--- src/rtl/mips_reg_file_if.sv ---
// mips_reg_file_if: operand-read and writeback-write bus of the MIPS register file.
//   RegA1/RegB1/RegC1   read indices (rs, rt, destination/store-data)
//   DataA1/DataB1/DataC1 combinational read data
//   WriteReg1/WriteData1/Write1 writeback port
// master = decode/writeback side, slave = register file.
interface mips_reg_file_if #(
  parameter int unsigned DATA_WIDTH = 32,
  parameter int unsigned ADDR_WIDTH = 5
);
  logic [ADDR_WIDTH-1:0] RegA1;
  logic [ADDR_WIDTH-1:0] RegB1;
  logic [ADDR_WIDTH-1:0] RegC1;
  logic [DATA_WIDTH-1:0] DataA1;
  logic [DATA_WIDTH-1:0] DataB1;
  logic [DATA_WIDTH-1:0] DataC1;
  logic [ADDR_WIDTH-1:0] WriteReg1;
  logic [DATA_WIDTH-1:0] WriteData1;
  logic                  Write1;

  modport master (
    output RegA1, RegB1, RegC1, WriteReg1, WriteData1, Write1,
    input  DataA1, DataB1, DataC1
  );

  modport slave (
    input  RegA1, RegB1, RegC1, WriteReg1, WriteData1, Write1,
    output DataA1, DataB1, DataC1
  );
endinterface

--- src/rtl/mips_reg_file.sv ---
// mips_reg_file: 2**ADDR_WIDTH x DATA_WIDTH flop-based register file with three
// combinational read ports and one synchronous write port. Register 0 reads zero.
//   CLK    clock, writes on rising edge
//   RESET  asynchronous active-low reset, clears every register
//   rf     mips_reg_file_if.slave (read indices/data, writeback port)
// Optional build macro REGFILE_BYPASS_EN: a same-cycle write to a register being
// read is forwarded to that read port (write-first behaviour).
module mips_reg_file #(
  parameter int unsigned DATA_WIDTH = 32,
  parameter int unsigned ADDR_WIDTH = 5
) (
  input  logic            CLK,
  input  logic            RESET,
  mips_reg_file_if.slave  rf
);

  localparam int unsigned NUM_REGS  = 2 ** ADDR_WIDTH;
  localparam int unsigned NUM_PORTS = 3;

  logic [DATA_WIDTH-1:0] regs    [NUM_REGS];
  logic [ADDR_WIDTH-1:0] rd_idx  [NUM_PORTS];
  logic [DATA_WIDTH-1:0] rd_data [NUM_PORTS];
  logic                  wr_en;

  // Writes to r0 are dropped so the zero register never holds data.
  assign wr_en = rf.Write1 && (rf.WriteReg1 != '0);

  // Storage array; reset clears every entry.
  always_ff @(posedge CLK or negedge RESET) begin
    if (!RESET) begin
      for (int unsigned i = 0; i < NUM_REGS; i++) begin
        regs[i] <= '0;
      end
    end else if (wr_en) begin
      regs[rf.WriteReg1] <= rf.WriteData1;
    end
  end

  assign rd_idx[0] = rf.RegA1;
  assign rd_idx[1] = rf.RegB1;
  assign rd_idx[2] = rf.RegC1;

  // Read ports; outputs are forced to zero while reset is held so the
  // bypass path cannot leak writeback data during reset.
  always_comb begin
    for (int unsigned p = 0; p < NUM_PORTS; p++) begin
      rd_data[p] = '0;
      if (RESET && (rd_idx[p] != '0)) begin
`ifdef REGFILE_BYPASS_EN
        if (wr_en && (rf.WriteReg1 == rd_idx[p])) begin
          rd_data[p] = rf.WriteData1;
        end else begin
          rd_data[p] = regs[rd_idx[p]];
        end
`else
        rd_data[p] = regs[rd_idx[p]];
`endif
      end
    end
  end

  assign rf.DataA1 = rd_data[0];
  assign rf.DataB1 = rd_data[1];
  assign rf.DataC1 = rd_data[2];

endmodule

--- src/flat_wrapper.sv ---
// flat-port wrapper written by rule: the top's interface ports become plain ports
module mips_reg_file_flat 
#(
  parameter int unsigned DATA_WIDTH = 32,
  parameter int unsigned ADDR_WIDTH = 5
)
  (CLK, RESET, rf_RegA1, rf_RegB1, rf_RegC1, rf_WriteReg1, rf_WriteData1, rf_Write1, rf_DataA1, rf_DataB1, rf_DataC1);
  mips_reg_file_if #(.DATA_WIDTH(DATA_WIDTH), .ADDR_WIDTH(ADDR_WIDTH)) rf_i ();
  input  logic CLK;
  input  logic RESET;
  input wire logic [$bits(rf_i.RegA1)-1:0] rf_RegA1;
  input wire logic [$bits(rf_i.RegB1)-1:0] rf_RegB1;
  input wire logic [$bits(rf_i.RegC1)-1:0] rf_RegC1;
  input wire logic [$bits(rf_i.WriteReg1)-1:0] rf_WriteReg1;
  input wire logic [$bits(rf_i.WriteData1)-1:0] rf_WriteData1;
  input wire logic [$bits(rf_i.Write1)-1:0] rf_Write1;
  output wire logic [$bits(rf_i.DataA1)-1:0] rf_DataA1;
  output wire logic [$bits(rf_i.DataB1)-1:0] rf_DataB1;
  output wire logic [$bits(rf_i.DataC1)-1:0] rf_DataC1;
  assign rf_i.RegA1 = rf_RegA1;
  assign rf_i.RegB1 = rf_RegB1;
  assign rf_i.RegC1 = rf_RegC1;
  assign rf_i.WriteReg1 = rf_WriteReg1;
  assign rf_i.WriteData1 = rf_WriteData1;
  assign rf_i.Write1 = rf_Write1;
  assign rf_DataA1 = rf_i.DataA1;
  assign rf_DataB1 = rf_i.DataB1;
  assign rf_DataC1 = rf_i.DataC1;
  mips_reg_file #(.DATA_WIDTH(DATA_WIDTH), .ADDR_WIDTH(ADDR_WIDTH)) u_core (.CLK(CLK), .RESET(RESET), .rf(rf_i));
endmodule
--- config.mk ---
export PLATFORM = ihp-sg13g2
export DESIGN_NAME = mips_reg_file_flat
export DESIGN_NICKNAME = d
export VERILOG_FILES = /design/src/rtl/mips_reg_file_if.sv /design/src/rtl/mips_reg_file.sv /design/src/flat_wrapper.sv
export SDC_FILE = /design/constraint.sdc
export NUM_CORES = 2
export LEC_CHECK = 0
export BUFFER_PORTS_ARGS = -buffer_cell sg13g2_buf_2
export CORE_UTILIZATION = 60
export CTS_BUF_LIST = sg13g2_buf_8
export DETAILED_ROUTE_END_ITERATION = 10
export HOLD_SLACK_MARGIN = 0.03
export PLACE_DENSITY = 0.79
export SLEW_MARGIN = 20
export SYNTH_ARGS = -nofsm -noshare
export SYNTH_HDL_FRONTEND = slang
export SYNTH_SLANG_ARGS = --single-unit
--- constraint.sdc ---
create_clock -name CLK -period 1.6 [get_ports CLK]
set_input_delay 0.32 -clock CLK [delete_from_list [all_inputs] [get_ports CLK]]
set_output_delay 0.32 -clock CLK [all_outputs]
set_load 0.01 [all_outputs]
# After elaboration in Yosys (flattened, before gate mapping)
# Cells that the tools add are included.
totals:
  regBits: 1024
  inputBits: 55
  out_inout_bits: 96
  wordCells: 65
classes:
  magnitude_cmp: 5
  n_mux: 15
  bitwise: 4
  n_reduce_logical: 9
op_table:
  columns: ["operator", "n"]
  rows:
  - ["$bwmux W1024", 1]
  - ["$bmux W32 S5", 3]
  - ["$mux W32", 10]
  - ["$demux W32 S5", 1]
  - ["$ge A6 B6 Y1 const B", 4]
  - ["$not A5 Y6", 4]
  - ["$reduce_bool A5 Y1", 4]
  - ["$lt A6 B1 Y1 const B", 1]
  - ["$logic_and A1 B1 Y1", 5]

# Logic depth before layout (Yosys ltp)
logic_depth:
  ltp_word: 6
  ltp_mapped: 9
  depth_no_buf: 5

# Worst setup path before layout
# No wires, ideal clock.
synth_timing:
  kind: "input-to-output"
  from: "input port rf_RegA1[0]"
  to: "output port rf_DataA1[11]"
  t_arrival_ns: 1.172
  t_required_ns: 1.280
  setup_slack_ns: 0.108
  path_stages: 8
  path_buffers: 4
  path_cell_list: "buf_8 buf_16 buf_16 buf_8 mux4_1 mux2_1 a221oi_1 a21oi_1"
synth_via:
  elab_chain_cells: 5
  word_cells_on_any_way: 7
  classes_between: "mux (4); bitwise (1); reduce/logical (2)"
synth_lines:
  columns: ["item", "line_no", "rtl"]
  rows:
  - ["start, declared", "flat_wrapper.sv:11", "input wire logic [$bits(rf_i.RegA1)-1:0] rf_RegA1;"]
  - ["$not A5 Y6 (implied by the code)", "mips_reg_file.sv:56", "rd_data[p] = regs[rd_idx[p]];"]
  - ["$bmux W32 S5", "mips_reg_file.sv:56", null]
  - ["$mux W32 (implied by the code) (2 in a row)", "mips_reg_file.sv:56", null]
  - ["$mux W32 *", "mips_reg_file.sv:48", "if (RESET && (rd_idx[p] != '0)) begin"]
  - ["end, declared", "flat_wrapper.sv:17", "output wire logic [$bits(rf_i.DataA1)-1:0] rf_DataA1;"]
# Every way passes the cells marked *; elsewhere a longest branch is shown, timed or not. The select of a mux whose other input is x is not followed.

# Worst setup path after layout
layout_timing:
  from: "input port rf_RegC1[0]"
  to: "output port rf_DataC1[8]"
layout_via:
  elab_chain_cells: 5
  word_cells_on_any_way: 7
  classes_between: "mux (4); bitwise (1); reduce/logical (2)"
layout_lines:
  columns: ["item", "line_no", "rtl"]
  rows:
  - ["start, declared", "flat_wrapper.sv:13", "input wire logic [$bits(rf_i.RegC1)-1:0] rf_RegC1;"]
  - ["$not A5 Y6 (implied by the code)", "mips_reg_file.sv:56", null]
  - ["$bmux W32 S5", "mips_reg_file.sv:56", null]
  - ["$mux W32 (implied by the code) (2 in a row)", "mips_reg_file.sv:56", null]
  - ["$mux W32 *", "mips_reg_file.sv:48", null]
  - ["end, declared", "flat_wrapper.sv:19", "output wire logic [$bits(rf_i.DataC1)-1:0] rf_DataC1;"]
# Marks and branches as above.

==> metrics.md <==
| Metric | Value |
|---|---|
| Starting Density | around 61% |
| Unique masters post-synth | 34 |
| Overall global routing resource usage | 18.8% |
| Vias in the first global route | a little over 50000 |
| Iteration count of the initial detailed-routing pass | 5 |
| Worst Setup Start Kind | input port |
| Violated checks | fanout limit, setup timing |
| Post-Syn Area | ~0.12 sq mm |
| GR Layer Usage Metal3 | around 29% |
| Die Wd | between 400 and 500 microns |
| Pins over their fanout limit | 1 |
| Final Core Density | 73.2% |
| DRT iter0 DRCs | 6864 |
| Critical Path RT | 1280 ps |
| Avg WL per Cell | ~59 microns |
| Die H | 478 microns |
| Pwr dens | roughly 530 mW/mm^2 |
| Yosys top cell by area | dfrbpq_1 |
| Max-Cap Viols | 0 |
| Core area | 0.194 sq mm |
| Die Area | about 0.23 sq mm |
| Critical Path End Type | primary output |
| Relative slew margins | around three quarters |
| Combinational power share | 22.1% |
| Xor/xnor share of the synthesized area | 0% |
| Tap cells | 0 |
| Routed vias/inst | roughly 9 |
| DRT Wirelength | between 300 and 400 mm |
| Final RePlAce weighted congestion | 0.578 |
| Net Switching | around 18 mW |
| First-pass GRT wire length | 477 mm |
| Crit Path Class | input port to primary output |
| Final Skew | 0 ps |
| Remaining routing DRC violations | 0 |
| GR Layer Usage Metal2 | 42.7% |
| Leak pwr | between 4000 and 5000 nW |
| Synthesized instance count | ~4700 |
| Root Buffer | buf_8 |
| Input/output buffers | 150 |
| Row count | between 100 and 150 |
| Mux contribution to synthesized area | approximately two fifths |
| Largest net degree at the start of global routing | 17 |
| Synth top cells by count | mux2_1 (1355), dfrbpq_1 (992), mux4_1 (597) |
| Worst-Margin Slew | between 600 and 700 ps |
| H-tree depth | 5 |
| Clock Pin Slew Worst Setup and Hold Paths | 40 ps |
| Final Max Slew Viols | 0 |
| Critical Path AT | 1890 ps |
| DR vias | 55500 |
| Layout Area Growth over Synthesis | 20.6% |
| Num CTS Buffers | between 150 and 200 |
| Final setup TNS | -34240 ps |
| Min Clock Period, post-route | ~2200 ps |
| FF+latch count, synth | a little under 1000 |
| Deepest clock path buffer count | 4 |
| Synth top area share | between 40% and 50% |
| Overflow after GRT | 0 |
| Top flop regs | u_core.regs (992) |
| Final setup viols | 96 |
| Flop pwr share | 57.8% |
| Share of cells above drive strength 1 | between 30% and 40% |
| Switch share | 23.2% |
| Status | finished, violations left |
| Fmax | between 0.4 and 0.5 GHz |
| Area share of and/or/nand/nor cells after synthesis | approximately 4.3% |
| Most flops, register | u_core.regs |
| Routed Antenna Nets | 0 |
| Fin. Hold Viols | 0 |
| GR peak layer | Metal2 |
| Worst VDD drop | ~12000 uV |
| Post-synthesis compound-gate area fraction | under 10% |
| Max reg flops | 992 |
| Main synth FF type | dfrbpq_1 |
| Initial antenna violation count | 2 |
| Worst hold path class | input port to register |
| Top-count cell post-synth | mux2_1 |
| Fill cells | about 6600 |
| Register area share after synthesis | between 40% and 50% |
| NumNets Final | between 6000 and 7000 |
| Main combinational cell family by area after synthesis | multiplexers |
| GR Util Metal4 | slightly above 4% |
| CP Max Fanout | 6 |
| Syn nets | approximately 4800 |
| Synthesized area per cell | between 20 and 25 sq um |
| Clk Latency, worst-skew pair | roughly 460 ps |
| Clk pwr share | between 20% and 30% |
| Ports | about 150 |
| # clock sinks | 992 |
| Tcrit/Tclk final | 138% |
| Dominant cells by area after synthesis | dfrbpq_1 (41%), mux2_1 (21%), mux4_1 (19%) |
| Internal power | 58.3 mW |
| Ys Warns | 1 |
| RSZ-0062 raised after global routing | yes |
| CTS tree | done |
| Final worst setup slack | -613 ps |
| Hpwl dp | around 250 mm |
power groups by stage:
| stage | registers [mW] | logic (mW) | clock network (mW) |
|---|---|---|---|
| after detailed placement | 43.4 | 13.7 | 0 |
| after CTS | 43.3 | 15.2 | 14.7 |
| after floorplan | 42.0 | 10.1 | 0 |
| final | 43.9 | 16.8 | 15.3 |
| after global placement | 43.1 | 13.4 | 0 |
| after global routing | 44.1 | 17.3 | 15.8 |
cells in the final DEF, fill, tap and decap left out, drive strengths merged, types with 30 or more instances in the layout:
cell    Yosys  final
nor3       30     30
nand3      55     55
mux2     1355   1355
nand2      99     99
nor2      121    121
a22oi      43     43
nand2b    159    159
dfrbpq    992    992
buf       637   2083
a221oi    209    209
nor2b      53     53
mux4      597    597
a21oi      64     64
o21ai     228    228
path summary, 6_finish.rpt:
path | from | slack (ps) | cells after the start | to
max | rf_RegC1[0] | -610 | 14 | rf_DataC1[8]
min | rf_WriteData1[2] | 100 | 2 | u_core.regs[322]
max reg2reg | u_core.regs[608] | 930 | 3 | u_core.regs[608]
min reg2reg | u_core.regs[669] | 330 | 1 | u_core.regs[669]
max in group asynchronous | RESET | 330 | 7 | u_core.regs[213]
min in group asynchronous | RESET | 410 | 4 | u_core.regs[964]
through the flow:
| stage | worst slack (ps) | instances | total power, mW | instance area, sq um | hold WS, ps |
|---|---|---|---|---|---|
| after floorplan | 108 | 4721 | 52.2 | 118000 | 313 |
| after global placement | -776 | 5639 | 56.5 | 127000 | 328 |
| after detailed placement | -733 | 5645 | 57.1 | 127000 | 333 |
| after CTS | -638 | 6053 | 73.1 | 139000 | 32.2 |
| after global routing | -724 | 6180 | 77.2 | 142000 | 31.0 |
| final | -613 | 6180 | 75.9 | 142000 | 103 |
layout make-up:
| type | count | area, sq um | area share (%) |
|---|---|---|---|
| Clock buffer | 177 | 4170 | 2.94 |
| Inverter | 18 | 131 | 0.0921 |
| Sequential cell | 992 | 49300 | 34.7 |
| Multi-Input combinational cell | 3074 | 59300 | 41.8 |
| Timing Repair Buffer | 1914 | 29000 | 20.4 |
| Clock inverter | 4 | 29.0 | 0.0205 |
| Antenna cell | 1 | 5.44 | 0.00384 |
kinds of logic (layout without fill, tap and decap cells):
kind of cell,count (synthesis),after routing
mux,1952,1952
flops,992,992
buf+inv,655,2113
simple gates,568,568
compound gates,554,554
other cells,0,1
critical path: stages:
cell	delay, ps
buf_16	70
buf_16	90
buf_16	80
buf_16	70
buf_16	70
buf_16	80
buf_1	70
mux2_1	140
a221oi_1	110
nor3_2	150
o21ai_1	130
a221oi_1	220
buf_2	180
buf_8	100
timing repair:
item,CTS,global route
endpoints found under the setup margin,96,96
pin swaps,223,204
hold buffers,2,6
gates resized for setup,802,318
setup buffers,234,147
endpoints found under the hold margin,4,12
routing by layer:
metal,up-vias,wire [microns]
Metal1,22600,-
Metal2,27100,155000
Metal3,5449,155000
Metal4,278,54100
Metal5,-,3440
Power figures use the tool's default switching activity.
